File: config.mk
export PLATFORM = ihp-sg13g2
export DESIGN_NAME = mux_scan
export DESIGN_NICKNAME = d
export VERILOG_FILES = /design/src/rtl/mux_scan.sv
export SDC_FILE = /design/constraint.sdc
export NUM_CORES = 1
export LEC_CHECK = 0
export ABC_AREA = 1
export BUFFER_PORTS_ARGS = -buffer_cell sg13g2_buf_2
export CORE_MARGIN = 17
export CORE_UTILIZATION = 30
export CTS_CLUSTER_DIAMETER = 80
export DETAILED_ROUTE_END_ITERATION = 6
export SYNTH_ARGS = -nofsm -noshare
export SYNTH_HDL_FRONTEND = slang
export SYNTH_SLANG_ARGS = --single-unit
File: constraint.sdc
create_clock -name CLOCK_50 -period 4.41 [get_ports CLOCK_50]
set_input_delay 0 -clock CLOCK_50 [delete_from_list [all_inputs] [get_ports CLOCK_50]]
set_output_delay 0 -clock CLOCK_50 [all_outputs]
set_load 0.005 [all_outputs]
File: src/rtl/mux_scan.sv
// Channel multiplexer with direct select and timed auto-scan of N channels onto LEDR.
// Define MUX_SCAN_PAUSE_EN to add the KEY[1] step/pause pushbutton and the PAUSE state.
module mux_scan #(
    parameter int unsigned W        = 4,
    parameter int unsigned N        = 4,
    parameter int unsigned SCAN_DIV = 50000000,
    localparam int unsigned SELW    = (N > 2) ? $clog2(N) : 1
) (
    input  logic                CLOCK_50,
    input  logic [1:0]          KEY,
    input  logic [N*W-1:0]      SW,
    input  logic [SELW-1:0]     sel,
    input  logic                mode,
    output logic [W-1:0]        LEDR,
    output logic [SELW-1:0]     ch,
    output logic                chg
);

    localparam int unsigned   DIVW     = $clog2(SCAN_DIV);
    localparam logic [DIVW-1:0] DIV_LAST = DIVW'(SCAN_DIV - 1);
    localparam logic [SELW-1:0] CH_LAST  = SELW'(N - 1);

    typedef enum logic [1:0] {StDirect, StScan, StPause} state_e;

    logic rst_n;
    logic step;

    assign rst_n = KEY[0];

`ifdef MUX_SCAN_PAUSE_EN
    logic key_meta_q, key_sync_q, key_prev_q;

    // Flops reset to the released level so reset release never looks like a press.
    always_ff @(posedge CLOCK_50 or negedge rst_n) begin
        if (!rst_n) begin
            key_meta_q <= 1'b1;
            key_sync_q <= 1'b1;
            key_prev_q <= 1'b1;
        end else begin
            key_meta_q <= KEY[1];
            key_sync_q <= key_meta_q;
            key_prev_q <= key_sync_q;
        end
    end

    assign step = key_prev_q & ~key_sync_q;
`else
    logic unused_key;

    assign unused_key = KEY[1];
    assign step       = 1'b0;
`endif

    state_e          state_q, state_d;
    logic [DIVW-1:0] div_q, div_d;
    logic [SELW-1:0] ch_q, ch_d;
    logic [W-1:0]    led_q, led_d;
    logic            chg_q, chg_d;

    always_comb begin
        state_d = state_q;
        div_d   = div_q;
        ch_d    = ch_q;
        // mode=0 overrides everything, including a coincident step pulse.
        if (!mode) begin
            state_d = StDirect;
            div_d   = '0;
            if (32'(sel) < N) begin
                ch_d = sel;
            end
        end else begin
            unique case (state_q)
                StDirect: begin
                    state_d = StScan;
                    div_d   = '0;
                end
                StScan: begin
                    if (step) begin
                        state_d = StPause;
                    end else if (div_q == DIV_LAST) begin
                        div_d = '0;
                        ch_d  = (ch_q == CH_LAST) ? '0 : ch_q + SELW'(1);
                    end else begin
                        div_d = div_q + DIVW'(1);
                    end
                end
                StPause: begin
                    if (step) begin
                        state_d = StScan;
                        div_d   = '0;
                    end
                end
                default: begin
                    state_d = StDirect;
                    div_d   = '0;
                end
            endcase
        end
    end

    // LEDR follows the channel that ch is about to hold, so both change on the same edge.
    always_comb begin
        led_d = '0;
        for (int k = 0; k < int'(N); k++) begin
            if (ch_d == SELW'(k)) begin
                led_d = SW[k*W +: W];
            end
        end
        chg_d = (ch_d != ch_q);
    end

    always_ff @(posedge CLOCK_50 or negedge rst_n) begin
        if (!rst_n) begin
            state_q <= StDirect;
            div_q   <= '0;
            ch_q    <= '0;
            led_q   <= '0;
            chg_q   <= 1'b0;
        end else begin
            state_q <= state_d;
            div_q   <= div_d;
            ch_q    <= ch_d;
            led_q   <= led_d;
            chg_q   <= chg_d;
        end
    end

    assign LEDR = led_q;
    assign ch   = ch_q;
    assign chg  = chg_q;

endmodule

Word level (Yosys, flattened, before mapping):

Index checks and enable logic that the tools add are counted.

* $add $sub $neg: 2
* $mul: 0
* divide/modulo/power cells: 0
* magnitude comparators: 0
* equal/unequal tests: 10
* shift operators: 0
* mux-type cells: 13
* bitwise logic cells: 0
* reduce and logical (&&, ||, !) cells: 3

Operator list (number)
* $mux W26: 2
* $pmux W26 S2: 1
* $add A26 B1 Y26 const B: 1
* $eq A26 B26 Y1 const B: 1
* $mux W4: 4
* $mux W2: 5
* $eq A2 B2 Y1 const B: 4
* $eq A2 B1 Y1 const B: 2
* $logic_not A2 Y1: 2
* $ne A2 B2 Y1 const B: 2
* $pmux W2 S2: 1
* $add A2 B1 Y2 const B: 1
* $ne A2 B2 Y1: 1
* $reduce_or A2 Y1: 1

* bits in registers: 35
* latch bits: 0
* memory bits (writable): 0
* memory bits (read-only): 0
* input port bits: 22
* output and inout bits: 7
* logic and storage cells: 33
* memories: 0

Depth between registers and ports, before layout:

Gate-level depths: netlist (run 1).

* depth after elaboration: 10
* gate-level depth with buffers: 13
* gate-level depth less buffers: 13

Worst setup path after synthesis (run 1):

Ideal clock, no wire load.

* path kind: register -> register
* from: reg div_q[0]
* to: reg div_q[24]
* setup time: 0.126 ns
* arrival time: 1.556 ns
* data required time: 4.284 ns
* setup slack: 2.729 ns
* cell stages (with the launch flop): 12
* path buffers: 0
* clock period less this slack: 1.681 ns
* cell sequence: dfrbpq_1 -> nand2_2 -> nor3_2 -> nand4_1 -> nor3_2 -> nand3_1 -> nor3_2 -> nand3_1 -> nor2_1 -> nand2_1 -> nor3_1 -> nor3_1

* word-level cells in the longest chain between the ends: 4
* elaborated cells on any way between the ends: 5
* those cells by class: add/sub (1); eq/ne (1); mux (3)

RTL lines
* start: declaration: line 55 `logic [DIVW-1:0] div_q, div_d;`
* start signal: assignment: line 121 `div_q <= div_d;`
* $add A26 B1 Y26 or $eq A26 B26 Y1 (tied branches): line 84, 80
* $mux W26 (*): line 80 `end else if (div_q == DIV_LAST) begin`
* $pmux W26 S2 (*): line 72 `unique case (state_q)`
* $mux W26 (*): line 65 `if (!mode) begin`
* named net div_d[24]: line 55

The timed path passes the listed nets; every way through them passes the cells marked *.
A chain may end at the register's enable or synchronous reset.

Worst setup path in the final report (run 1):

* from: reg div_q[0]
* to: reg led_q[1], in the netlist LEDR[1]

* word-level cells in the longest chain between the ends: 9
* elaborated cells on any way between the ends: 12
* those cells by class: eq/ne (4); mux (7); reduce/logical (1)

RTL lines
* $eq A26 B26 Y1 (*): line 80
* $mux W2 (*): line 80
* $mux W2 (*): line 72
* $mux W2 (*): line 65
* $logic_not A2 Y1: line 105 `if (ch_d == SELW'(k)) begin`
* $mux W4 (3 in series): line 105
* $mux W4 (*): line 105
* named net led_d[1]: line 57 `logic [W-1:0] led_q, led_d;`
* end signal: assignment: line 123 `led_q <= led_d;`
* end: declaration: line 57

Marked as above.

==> impl_summary.log, run 1 <==
INFO  metric status = complete, no violations
INFO  metric reg2reg_start = div_q[0]
INFO  metric synth_fp_nets = 228
INFO  metric critPathMostFrequentCell = sg13g2_nand2_1
INFO  metric p_seq_share = 68.8%
INFO  metric final_hold_slack = between 0.015 and 0.02 ns
INFO  metric p_sw = between 0.09 and 0.1 mW
INFO  metric slew_headroom = about nine tenths
INFO  metric grt-busiest-layer = Metal2
INFO  metric power-per-cell-area = ~170 nW/µm²
INFO  metric clk_pin_slew = roughly 0.04 ns
INFO  metric post_layout_nonfiller_instances = around 260
INFO  metric layout.filler_cells = about 660
INFO  metric max-clock-path-buffers = 2
INFO  metric wl_metal2 = about 2700 µm
INFO  metric syn-instance-count = roughly 210
INFO  metric synthesis.area = approximately 3100 µm²
INFO  metric reg2regPathDepth = 12
INFO  metric multiInputGateArea = about 1200 µm²
INFO  metric cells_on_worst_hold_path = 3
INFO  metric clock-root-buffer = sg13g2_buf_4
INFO  metric cpPeakStageDelay = about 0.3 ns
INFO  metric io_buffer_count = 27
INFO  metric post_drt_via_cell_ratio = approximately 5.4
INFO  metric first_pass_iters = 4
INFO  metric drv_slew = 0
INFO  metric setup-violations-final = 0
INFO  metric area_occupied_by_registers = between 1500 and 2000 µm²
INFO  metric htreeDepth = 3
INFO  metric hpwlAfterDp = between 3000 and 4000 µm
INFO  metric place.detailed.instances = between 200 and 250
INFO  metric crit_path_top_delay_cell = sg13g2_nor4_1
INFO  metric global_route_metal4_usage = 0.02597%
INFO  metric finalWeightedCongestion = between 0.5 and 0.6
INFO  metric vdd.ir_drop.worst = around 1.5 mV
INFO  metric postCtsResizedCells = 0
INFO  metric clock_latency = approximately 0.22 ns
INFO  metric wirelength = 4968 µm
INFO  metric hold_viol = 0
INFO  metric r2r-end = LEDR[1]
INFO  metric synth_warnings = 1
INFO  metric layout-drive-gt1-share = between 15 and 20%
INFO  metric fraction_of_the_yosys_area_taken_by_sequential_cells = about 55%
INFO  metric path_buf_inv = 1
INFO  metric internal-power = between 0.5 and 0.6 mW
INFO  metric timing.critical_path.arrival = ~2.2 ns
INFO  metric floorplan.die_area = between 15000 and 20000 µm²
INFO  metric worst_hold_path.endpoint = ch[1]
INFO  metric endpoint_kind = register
INFO  metric die_height = about 130 µm
INFO  metric worstSetupStartpointType = register
INFO  metric tightestPinTransition = slightly below 0.3 ns
INFO  metric postRouteAntennaNets = 0
INFO  metric cts.sinks = 34
INFO  metric largest_net_degree_at_the_start_of_global_routing = 9
INFO  metric cap_viol_max_count = 0
INFO  metric rsz0062_at_grt = no
INFO  metric regToRegSetupSlack = roughly 2.3 ns
INFO  metric synth-seq-cells = 34
INFO  metric grtUsageTotal = roughly 4.3%
INFO  metric grtUsagemetal2 = between 10% and 20%
INFO  metric cellLeakagePower = roughly 400 nW
INFO  metric clock_skew = around 0.0055 ns
INFO  metric metal3_wirelength = 2193 µm
INFO  metric antenna_cells_inserted = 0
INFO  metric crit_path_start = div_q[0]
INFO  metric power_frac_comb = ~6.3%
INFO  metric criticalPathCategory = register to register
INFO  metric number_of_rows_in_the_core_area = 26
INFO  metric gr-total-overflow = 0
INFO  metric cts_tree = done
INFO  metric metal4_wirelength = approximately 85 µm
INFO  metric first_global_vias = ~1500
INFO  metric antenna_found_initial = 0
INFO  metric initial_standard_cell_utilization_of_the_core = ~31%
INFO  metric grt_use_metal3 = roughly 6.6%
INFO  metric ios = 29
INFO  metric synthToLayoutAreaGrowth = 16.98%
INFO  metric worst_hold_check_path_type = input pin to register
INFO  metric fin_nets = approximately 280
INFO  metric die_width = between 100 and 150 µm
INFO  metric drc = 0
INFO  metric tritoncts.num_buffers = 9
INFO  metric crit_path_cell_trace = nand2_2 -> nor3_2 -> nand4_1 -> nor4_1 -> nand3_1 -> xor2_1 -> a21oi_1 -> buf_1 -> nand2_1 -> nor2b_1 -> nor2_1 -> nand2_1
INFO  metric netlist-cell-type-count = 19
INFO  metric post-route-period-util = a little under half
INFO  metric fmaxAchievable = 474.9 MHz
INFO  metric clockPowerShare = 25.0%
INFO  metric min-delay-start = sel[1]
INFO  metric coreArea = ~9900 µm²
INFO  metric setup_total_negative_slack = 0 ns
INFO  metric tap-cell-count = 0
INFO  metric dr.first_iter.drc_count = 55
INFO  metric detail_route.wl_per_cell = between 15 and 20 µm
INFO  metric swShare = between 10% and 20%
INFO  metric finalCriticalPeriod = between 2 and 2.5 ns
INFO  metric grt_pass1_wl = approximately 8600 µm
INFO  metric crit_family = simple AND/OR/NAND/NOR gates
INFO  metric critical_path_required = between 4 and 5 ns
INFO  metric detailroute.via_count = approximately 1400
INFO  metric max_fanout_violation_count = 0
INFO  metric critPathMaxFanout = 8
INFO  metric post_layout_power = between 0.6 and 0.7 mW
INFO  metric postSynthAreaPerCell = approximately 15 µm²
-- through the flow --
| stage | util (%) | worst slack (ns) | instance area [µm²] |
|---|---|---|---|
| floorplan | - | 2.729 | 3055 |
| global placement | 33.77 | 2.348 | 3329 |
| detailed placement | 33.77 | 2.324 | 3329 |
| CTS | 36.09 | 2.295 | 3558 |
| global route | 36.25 | 2.028 | 3574 |
| finish | 36.25 | 2.304 | 3574 |
-- cell families (layout without fill, tap and decap cells) --
group           after synthesis  count (layout)  synth area share (%)
buf+inv                      39              90                 7.126
compound gates               15              15                 4.454
simple gates                114             114                 32.01
flops                        34              34                 54.51
xor+xnor                      4               4                 1.900
-- how the worst max path moves through the flow --
stage	endpoint	slack [ns]	cells past startpoint
2_1_floorplan	div_q[24]	2.73	11
4_1_cts	LEDR[0]	2.29	12
3_3_place_gp	LEDR[0]	2.35	12
6_report	LEDR[1]	2.30	12
5_1_grt	LEDR[0]	2.03	12
3_5_place_dp	LEDR[0]	2.32	12
-- registers in the layout (all words and copies together), names as in the netlist --
register,flops
state_q,1
div_q,26
chg,1
ch,2
LEDR,4
-- layout by cell type, fill, tap and decap left out --
cell                  netlist  routed
sg13g2_buf_1                3       7
sg13g2_nand2b_1             1       1
sg13g2_dlygate4sd3_1        0       5
sg13g2_nand4_1              2       2
sg13g2_buf_2                0      27
sg13g2_xnor2_1              2       2
sg13g2_buf_4                0       9
sg13g2_dfrbpq_1            34      34
sg13g2_xor2_1               2       2
sg13g2_nor3_2               4       4
sg13g2_nand3_1              8       8
sg13g2_nor2b_2              1       1
sg13g2_o21ai_1              4       4
sg13g2_nor3_1              29      29
sg13g2_inv_1               36      42
sg13g2_nand2_2              1       1
sg13g2_nor2b_1              9       9
sg13g2_nor2_1              35      35
sg13g2_nand2_1             20      20
sg13g2_and2_1               1       1
sg13g2_nor4_1               3       3
sg13g2_a21oi_1             11      11
-- cell type report --
class	instances	share of cell area (%)
sequential	34	46.60
inverter	36	5.482
multi-input combinational	133	32.79
timing repair buffer	39	10.56
clock buffer	9	3.655
clock inverter	6	0.9137
-- routing by layer --
layer / vias up / part of all wire [%]
Metal3: 14 / 44
Metal2: 596 / 54
Metal1: 782 / -
Metal5: - / 0
Metal4: 0 / 1.7
-- power groups by stage --
| stage | logic, mW | registers [mW] | clock network, mW |
|---|---|---|---|
| global placement | 0.0372 | 0.434 | 0 |
| CTS | 0.0396 | 0.429 | 0.160 |
| finish | 0.0392 | 0.429 | 0.156 |
| floorplan | 0.0159 | 0.434 | 0 |
| global route | 0.0441 | 0.429 | 0.175 |
| detailed placement | 0.0373 | 0.433 | 0 |
-- Yosys cell counts --
library cell / n / area [µm²]
sg13g2_buf_1: 3 / 21.77
sg13g2_nor2b_1: 9 / 81.65
sg13g2_nand4_1: 2 / 21.77
sg13g2_dfrbpq_1: 34 / 1666
sg13g2_nor3_1: 29 / 263.1
sg13g2_nor2_1: 35 / 254.0
sg13g2_inv_1: 36 / 196.0
sg13g2_a21oi_1: 11 / 99.79
sg13g2_nor4_1: 3 / 32.66
sg13g2_nand2b_1: 1 / 9.072
sg13g2_nor3_2: 4 / 65.32
sg13g2_o21ai_1: 4 / 36.29
sg13g2_xnor2_1: 2 / 29.03
sg13g2_nor2b_2: 1 / 12.70
sg13g2_xor2_1: 2 / 29.03
sg13g2_nand2_2: 1 / 10.89
sg13g2_nand3_1: 8 / 72.58
sg13g2_and2_1: 1 / 9.072
sg13g2_nand2_1: 20 / 145.2
-- worst min-delay path: stages --
cell and delay [ns]:
sg13g2_buf_2 0.06, sg13g2_nor2_1 0.06, sg13g2_a21oi_1 0.08
-- what timing repair did --
action,4_1_cts,5_1_grt
hold buffers,4,1
setup buffers,0,0
endpoints found under the hold margin,7,1
Power figures use the tool's default switching activity.
==> run 2: changes to the inputs <==
==> constraint.sdc (replaced) <==
create_clock -name CLOCK_50 -period 2.03 [get_ports CLOCK_50]
set_input_delay 0 -clock CLOCK_50 [delete_from_list [all_inputs] [get_ports CLOCK_50]]
set_output_delay 0 -clock CLOCK_50 [all_outputs]
set_load 0.005 [all_outputs]
==> run 2 against run 1 <==
Compared with the run above: register-to-register slack got worse by 2.1 ns; sequential power grew 120%; utilization up 0.61 points; largest cell class unchanged; critical endpoint is now div_q[25]; maximum frequency up 18%; combinational power rose by 120%; total power rose by 120%; clock-buffer cell count did not move; clock power rose by 110%; routed wire length up 3.4%; via count grew 2.7%; final cell count rose by 3.1%; first-iteration DRC count rose by 49%.
==> impl_summary.log, run 2 (synthesis results as in run 1) <==
INFO  metric power-per-cell-area = 372.3 nW/µm² (was 174.4 nW/µm²)
INFO  metric critical_path_required = 2.12 ns (was 4.52 ns)
INFO  metric placedInstanceArea = 3395 µm² (was 3329 µm²)
INFO  metric r2r-end = div_q[25] (was LEDR[1])
INFO  metric antenna_found_initial = 0 (unchanged)
INFO  metric cellLeakagePower = 399.8 nW (was 399.9 nW)
INFO  metric antenna_cells_inserted = 0 (unchanged)
INFO  metric gr-total-overflow = 0 (unchanged)
INFO  metric vdd.ir_drop.worst = 3.587 mV (was 1.472 mV)
INFO  metric cts.sinks = 34 (unchanged)
INFO  metric detailroute.via_count = 1430 (was 1392)
INFO  metric top_register = div_q (unchanged)
INFO  metric layout_commonest_cell = sg13g2_inv_1 (unchanged)
INFO  metric clock_latency = 0.22 ns (about the same)
INFO  metric synthToLayoutAreaGrowth = 18.94% (was 16.98%)
INFO  metric status = complete, no violations (unchanged)
INFO  metric regToRegSetupSlack = 0.25 ns (was 2.30 ns)
INFO  metric cpPeakStageDelay = 0.26 ns (was 0.30 ns)
INFO  metric grtUsageTotal = 4.408% (was 4.318%)
INFO  metric fmaxAchievable = 561.7 MHz (was 474.9 MHz)
INFO  metric crit_path_cell_trace = nand2_2 -> nor3_2 -> nand4_1 -> nor3_2 -> nand3_1 -> nor3_2 -> nand3_1 -> buf_1 -> nor3_2 -> nand4_1 -> a21oi_1 (was nand2_2 -> nor3_2 -> nand4_1 -> nor4_1 -> nand3_1 -> xor2_1 -> a21oi_1 -> buf_1 -> nand2_1 -> nor2b_1 -> nor2_1 -> nand2_1)
INFO  metric criticalPathCategory = register to register (unchanged)
INFO  metric number_of_rows_in_the_core_area = 26 (unchanged)
INFO  metric critPathMaxFanout = 5 (was 8)
INFO  metric first_global_vias = 1505 (was 1470)
INFO  metric largest_register_ff_count = 26 (unchanged)
INFO  metric postRouteAntennaNets = 0 (unchanged)
INFO  metric slew_headroom = 89.19% (was 88.11%)
INFO  metric die_width = 134.9 µm (unchanged)
INFO  metric crit_path_top_delay_cell = sg13g2_nand4_1 (was sg13g2_nor4_1)
INFO  metric drc = 0 (unchanged)
INFO  metric most_used_cells_in_the_layout_excluding_fill_and_tap_cells = sg13g2_inv_1 (42), sg13g2_nor2_1 (35), sg13g2_dfrbpq_1 (34) (unchanged)
INFO  metric max-clock-path-buffers = 2 (unchanged)
INFO  metric clk_pin_slew = 0.04 ns (about the same)
INFO  metric wirelength = 5135 µm (was 4968 µm)
INFO  metric die_height = 134.9 µm (unchanged)
INFO  metric post_route_design_area = 3634 µm² (was 3574 µm²)
INFO  metric detail_route.wl_per_cell = 19.38 µm (was 19.33 µm)
INFO  metric cts_tree = done (unchanged)
INFO  metric first_pass_iters = 4 (unchanged)
INFO  metric largest_net_degree_at_the_start_of_global_routing = 9 (unchanged)
INFO  metric hpwlAfterDp = 3864 µm (was 3732 µm)
INFO  metric worstSetupStartpointType = register (unchanged)
INFO  metric worst_hold_check_path_type = input pin to asynchronous set/reset pin (was input pin to register)
INFO  metric fin_nets = 283 (was 275)
INFO  metric endpoint_kind = register (unchanged)
INFO  metric final_hold_slack = 0.02206 ns (was 0.01657 ns)
INFO  metric dr.first_iter.drc_count = 82 (was 55)
INFO  metric post_layout_power = 1.353 mW (was 0.6233 mW)
INFO  metric hold_viol = 0 (unchanged)
INFO  metric grt_pass1_wl = 8697 µm (was 8589 µm)
INFO  metric setup-violations-final = 0 (unchanged)
INFO  metric htreeDepth = 3 (unchanged)
INFO  metric setup_total_negative_slack = 0 ns (unchanged)
INFO  metric layout.filler_cells = 650 (was 663)
INFO  metric timing.critical_path.arrival = 1.87 ns (was 2.22 ns)
INFO  metric tightestPinTransition = 0.2711 ns (was 0.2980 ns)
INFO  metric max_fanout_violation_count = 0 (unchanged)
INFO  metric place.detailed.instances = 246 (was 237)
INFO  metric initial_standard_cell_utilization_of_the_core = 30.99% (unchanged)
INFO  metric layout-drive-gt1-share = 16.23% (was 16.34%)
INFO  metric io_buffer_count = 27 (unchanged)
INFO  metric critPathMostFrequentCell = sg13g2_nor3_2 (was sg13g2_nand2_1)
INFO  metric tap-cell-count = 0 (unchanged)
INFO  metric post-route-period-util = 87.70% (was 47.75%)
INFO  metric reg2regPathDepth = 11 (was 12)
INFO  metric post_layout_nonfiller_instances = 265 (was 257)
INFO  metric cap_viol_max_count = 0 (unchanged)
INFO  metric finalCriticalPeriod = 1.780 ns (was 2.106 ns)
INFO  metric floorplan.die_area = 18200 µm² (unchanged)
INFO  metric post-cts-setup-buffers = 0 (unchanged)
INFO  metric post_drt_via_cell_ratio = 5.396 (was 5.416)
INFO  metric ios = 29 (unchanged)
INFO  metric clock_skew = 0.004702 ns (was 0.005514 ns)
INFO  metric clock-root-buffer = sg13g2_buf_4 (unchanged)
INFO  metric rsz0062_at_grt = no (unchanged)
INFO  metric coreArea = 9859 µm² (unchanged)
INFO  metric tritoncts.num_buffers = 9 (unchanged)
INFO  metric reg2reg_start = div_q[0] (unchanged)
INFO  metric drv_slew = 0 (unchanged)
INFO  metric finalWeightedCongestion = 0.5420 (was 0.5438)
-- run 2: power breakdown --
group / total (mW) / internal, mW / switching [mW]
combinational: 0.0861 / 0.0424 / 0.0437
sequential: 0.932 / 0.926 / 0.00584
clock: 0.335 / 0.171 / 0.164
total: 1.35 / 1.14 / 0.213
-- run 2: worst max-delay path: cells and delay by family (launching register included) --
family          cells  cell delay, ns
buf+inv             1            0.12
simple gates        9            1.23
compound gates      1            0.09
flops               1            0.21
-- run 2: worst max-delay path by stage --
stage	startpoint	end	slack, ns	cells past startpoint
3_3_place_gp	div_q[0]	LEDR[3]	0.24	11
2_1_floorplan	div_q[0]	div_q[24]	0.35	11
4_1_cts	div_q[0]	LEDR[3]	0.16	11
5_1_grt	div_q[0]	div_q[25]	0.01	11
3_5_place_dp	div_q[0]	LEDR[2]	0.16	11
6_report	div_q[0]	div_q[25]	0.25	11
-- run 2: routing by layer --
| layer | track usage [%] | vias to the layer above | wire length [µm] |
|---|---|---|---|
| Metal1 | - | 799 | - |
| Metal2 | 10.78 | 618 | 2790 |
| Metal3 | 7.245 | 13 | 2304 |
| Metal4 | 0 | 0 | 40 |
| Metal5 | 0 | - | 0 |
-- run 2: metrics by stage --
stage | util [%] | setup WS (ns)
floorplan | - | 0.3487
global placement | 34.43 | 0.2354
detailed placement | 34.43 | 0.1648
CTS | 36.75 | 0.1602
global route | 36.86 | 0.01051
finish | 36.86 | 0.2496
-- run 2: final cells by class --
class / instances / area [µm²] / share of cell area [%]
Sequential cell: 34 / 1666 / 45.83
Clock inverter: 6 / 32.66 / 0.8987
Multi-Input combinational cell: 133 / 1183 / 32.55
Inverter: 36 / 196.0 / 5.392
Timing Repair Buffer: 47 / 426.4 / 11.73
Clock buffer: 9 / 130.6 / 3.595
-- run 2: what timing repair did --
item,4_1_cts,5_1_grt
endpoints found under the setup margin,0,4
endpoints found under the hold margin,3,0
resized for setup,0,1
hold buffers,4,0
==> run 3: changes to the inputs <==
--- a/config.mk
+++ b/config.mk
@@ -7,10 +7,12 @@
 export LEC_CHECK = 0
 export ABC_AREA = 1
 export BUFFER_PORTS_ARGS = -buffer_cell sg13g2_buf_2
+export CAP_MARGIN = 20
 export CORE_MARGIN = 17
-export CORE_UTILIZATION = 30
+export CORE_UTILIZATION = 35
 export CTS_CLUSTER_DIAMETER = 80
 export DETAILED_ROUTE_END_ITERATION = 6
+export PLACE_DENSITY = 0.61
 export SYNTH_ARGS = -nofsm -noshare
 export SYNTH_HDL_FRONTEND = slang
 export SYNTH_SLANG_ARGS = --single-unit
==> run 3 against run 2 <==
Compared with the run above: die area fell by 11%; register-to-register slack got worse by 0.03 ns; routed wire length rose by 1.9%; critical endpoint is now div_q[24].
==> impl_summary.log, run 3 (synthesis results as in run 1) <==
INFO  metric status = complete, no violations (unchanged)
INFO  metric post_drt_via_cell_ratio = 5.506 (was 5.396)
INFO  metric critPathMaxFanout = 4 (was 5)
INFO  metric io_buffer_count = 27 (unchanged)
INFO  metric worst_hold_check_path_type = input pin to register (was input pin to asynchronous set/reset pin)
INFO  metric setup-violations-final = 0 (unchanged)
INFO  metric wirelength = 5230 µm (was 5135 µm)
INFO  metric antenna_found_initial = 0 (unchanged)
INFO  metric critical_path_required = 2.11 ns (was 2.12 ns)
INFO  metric tritoncts.num_buffers = 9 (unchanged)
INFO  metric crit_path_cell_trace = nand2_2 -> nor3_2 -> nand4_1 -> buf_1 -> nor3_2 -> nand3_1 -> buf_1 -> nor4_1 -> nand3_1 -> nor2_1 -> a21oi_1 -> nor3_1 (was nand2_2 -> nor3_2 -> nand4_1 -> nor3_2 -> nand3_1 -> nor3_2 -> nand3_1 -> buf_1 -> nor3_2 -> nand4_1 -> a21oi_1)
INFO  metric clock-root-buffer = sg13g2_buf_4 (unchanged)
INFO  metric cts.sinks = 34 (unchanged)
INFO  metric number_of_rows_in_the_core_area = 24 (was 26)
INFO  metric detail_route.wl_per_cell = 19.74 µm (was 19.38 µm)
INFO  metric worst_hold_path.endpoint = LEDR[3]
INFO  metric dr.first_iter.drc_count = 70 (was 82)
INFO  metric clock_latency = 0.22 ns (about the same)
INFO  metric placedInstanceArea = 3397 µm² (was 3395 µm²)
INFO  metric post_layout_power = 1.349 mW (was 1.353 mW)
INFO  metric r2r-end = div_q[24] (was div_q[25])
INFO  metric cellLeakagePower = 307.7 nW (was 399.8 nW)
INFO  metric cts_tree = done (unchanged)
INFO  metric hpwlAfterDp = 4032 µm (was 3864 µm)
INFO  metric drc = 0 (unchanged)
INFO  metric largest_net_degree_at_the_start_of_global_routing = 9 (unchanged)
INFO  metric vdd.ir_drop.worst = 2.211 mV (was 3.587 mV)
INFO  metric cpPeakStageDelay = 0.21 ns (was 0.26 ns)
INFO  metric post-route-period-util = 89.38% (was 87.70%)
INFO  metric floorplan.die_area = 16240 µm² (was 18200 µm²)
INFO  metric reg2reg_start = div_q[0] (unchanged)
INFO  metric layout.core_utilization = 43.04% (was 36.86%)
INFO  metric cells_on_worst_hold_path = 4
INFO  metric clk_pin_slew = 0.04 ns (about the same)
INFO  metric reg2regPathDepth = 12 (was 11)
INFO  metric fin_nets = 283 (unchanged)
INFO  metric first_pass_iters = 4 (unchanged)
INFO  metric timing.critical_path.arrival = 1.90 ns (was 1.87 ns)
INFO  metric rsz0062_at_grt = no (unchanged)
INFO  metric hold_viol = 0 (unchanged)
INFO  metric regToRegSetupSlack = 0.22 ns (was 0.25 ns)
INFO  metric die_width = 127.4 µm (was 134.9 µm)
INFO  metric endpoint_kind = register (unchanged)
INFO  metric layout.filler_cells = 560 (was 650)
INFO  metric top_register = div_q (unchanged)
INFO  metric detailroute.via_count = 1459 (was 1430)
INFO  metric postRouteAntennaNets = 0 (unchanged)
INFO  metric first_global_vias = 1523 (was 1505)
INFO  metric setup_total_negative_slack = 0 ns (unchanged)
INFO  metric initial_standard_cell_utilization_of_the_core = 36.17% (was 30.99%)
INFO  metric crit_path_top_delay_cell = sg13g2_dfrbpq_1 (was sg13g2_nand4_1)
INFO  metric tightestPinTransition = 0.2989 ns (was 0.2711 ns)
INFO  metric finalWeightedCongestion = 0.5284 (was 0.5420)
INFO  metric post-cts-setup-buffers = 0 (unchanged)
INFO  metric post_route_design_area = 3636 µm² (was 3634 µm²)
INFO  metric criticalPathCategory = register to register (unchanged)
INFO  metric ios = 29 (unchanged)
INFO  metric drv_slew = 0 (unchanged)
INFO  metric gr-total-overflow = 0 (unchanged)
INFO  metric synthToLayoutAreaGrowth = 19.00% (was 18.94%)
INFO  metric layout-drive-gt1-share = 16.60% (was 16.23%)
INFO  metric coreArea = 8448 µm² (was 9859 µm²)
INFO  metric most_used_cells_in_the_layout_excluding_fill_and_tap_cells = sg13g2_inv_1 (42), sg13g2_nor2_1 (35), sg13g2_dfrbpq_1 (34) (unchanged)
INFO  metric cap_viol_max_count = 0 (unchanged)
INFO  metric power-per-cell-area = 371.0 nW/µm² (was 372.3 nW/µm²)
INFO  metric finalCriticalPeriod = 1.814 ns (was 1.780 ns)
INFO  metric layout_commonest_cell = sg13g2_inv_1 (unchanged)
INFO  metric htreeDepth = 3 (unchanged)
INFO  metric fmaxAchievable = 551.1 MHz (was 561.7 MHz)
INFO  metric crit_path_start = div_q[0] (unchanged)
INFO  metric max-clock-path-buffers = 2 (unchanged)
INFO  metric worstSetupStartpointType = register (unchanged)
INFO  metric grtUsageTotal = 5.056% (was 4.408%)
INFO  metric largest_register_ff_count = 26 (unchanged)
INFO  metric die_height = 127.4 µm (was 134.9 µm)
INFO  metric slew_headroom = 88.08% (was 89.19%)
INFO  metric antenna_cells_inserted = 0 (unchanged)
INFO  metric clock_skew = 0.002917 ns (was 0.004702 ns)
INFO  metric tap-cell-count = 0 (unchanged)
INFO  metric max_fanout_violation_count = 0 (unchanged)
INFO  metric grt_pass1_wl = 8949 µm (was 8697 µm)
INFO  metric min-delay-start = SW[11]
run 3: cell types whose count changed in the layout (fill, tap and decap cells not counted):
cell | previous run | this run
sg13g2_buf_1 | 16 | 15
sg13g2_buf_2 | 27 | 28
run 3: repair_timing:
action | 4_1_cts | 5_1_grt
hold buffers | 4 | 0
endpoints found under the hold margin | 6 | 0
endpoints found under the setup margin | 0 | 4
gates resized for setup | 0 | 1
run 3: power breakdown:
| group | total (mW) | switching (mW) | internal [mW] |
|---|---|---|---|
| registers | 0.932 | 0.00607 | 0.926 |
| clock network | 0.330 | 0.159 | 0.171 |
| logic | 0.0865 | 0.0441 | 0.0423 |
| total | 1.35 | 0.210 | 1.14 |
run 3: worst max-delay path: cells and delay by family (launching register included):
kind,cells,cell delay [ns]
flip-flops,1,0.21
AO/OA/AOI/OAI,1,0.08
buffers and inverters,2,0.25
AND/OR/NAND/NOR,9,1.13
run 3: worst max path at each step:
stage,endpoint,slack [ns],cells after the start
after floorplan,div_q[24],0.35,11
after global placement,LEDR[3],0.25,14
after detailed placement,LEDR[2],0.19,14
after CTS,LEDR[2],0.17,15
after global routing,div_q[24],0.05,12
final,div_q[24],0.22,12
run 3: layout make-up:
type / count / area, µm² / area share (%)
flip-flops and latches: 34 / 1666 / 45.81
clock inverters: 6 / 32.66 / 0.8982
clock buffers: 9 / 130.6 / 3.593
multi-input cells: 133 / 1183 / 32.53
inverters: 36 / 196.0 / 5.389
repair buffers: 47 / 428.2 / 11.78
run 3: metrics by stage:
stage | setup slack [ns] | instances | hold WS [ns]
2_1_floorplan | 0.3487 | 206 | 0.08286
3_3_place_gp | 0.2468 | 246 | 0.1258
3_5_place_dp | 0.1884 | 246 | 0.1273
4_1_cts | 0.1713 | 265 | 0.02073
5_1_grt | 0.05230 | 265 | 0.02047
6_report | 0.2156 | 265 | 0.02844
run 3: per-layer routing:
| metal | wire length, µm | GRT usage [%] | vias up |
|---|---|---|---|
| Metal3 | 2278 | 7.449 | 18 |
| Metal2 | 2909 | 13.50 | 644 |
| Metal5 | 0 | 0 | - |
| Metal1 | - | - | 797 |
| Metal4 | 43 | 0 | 0 |
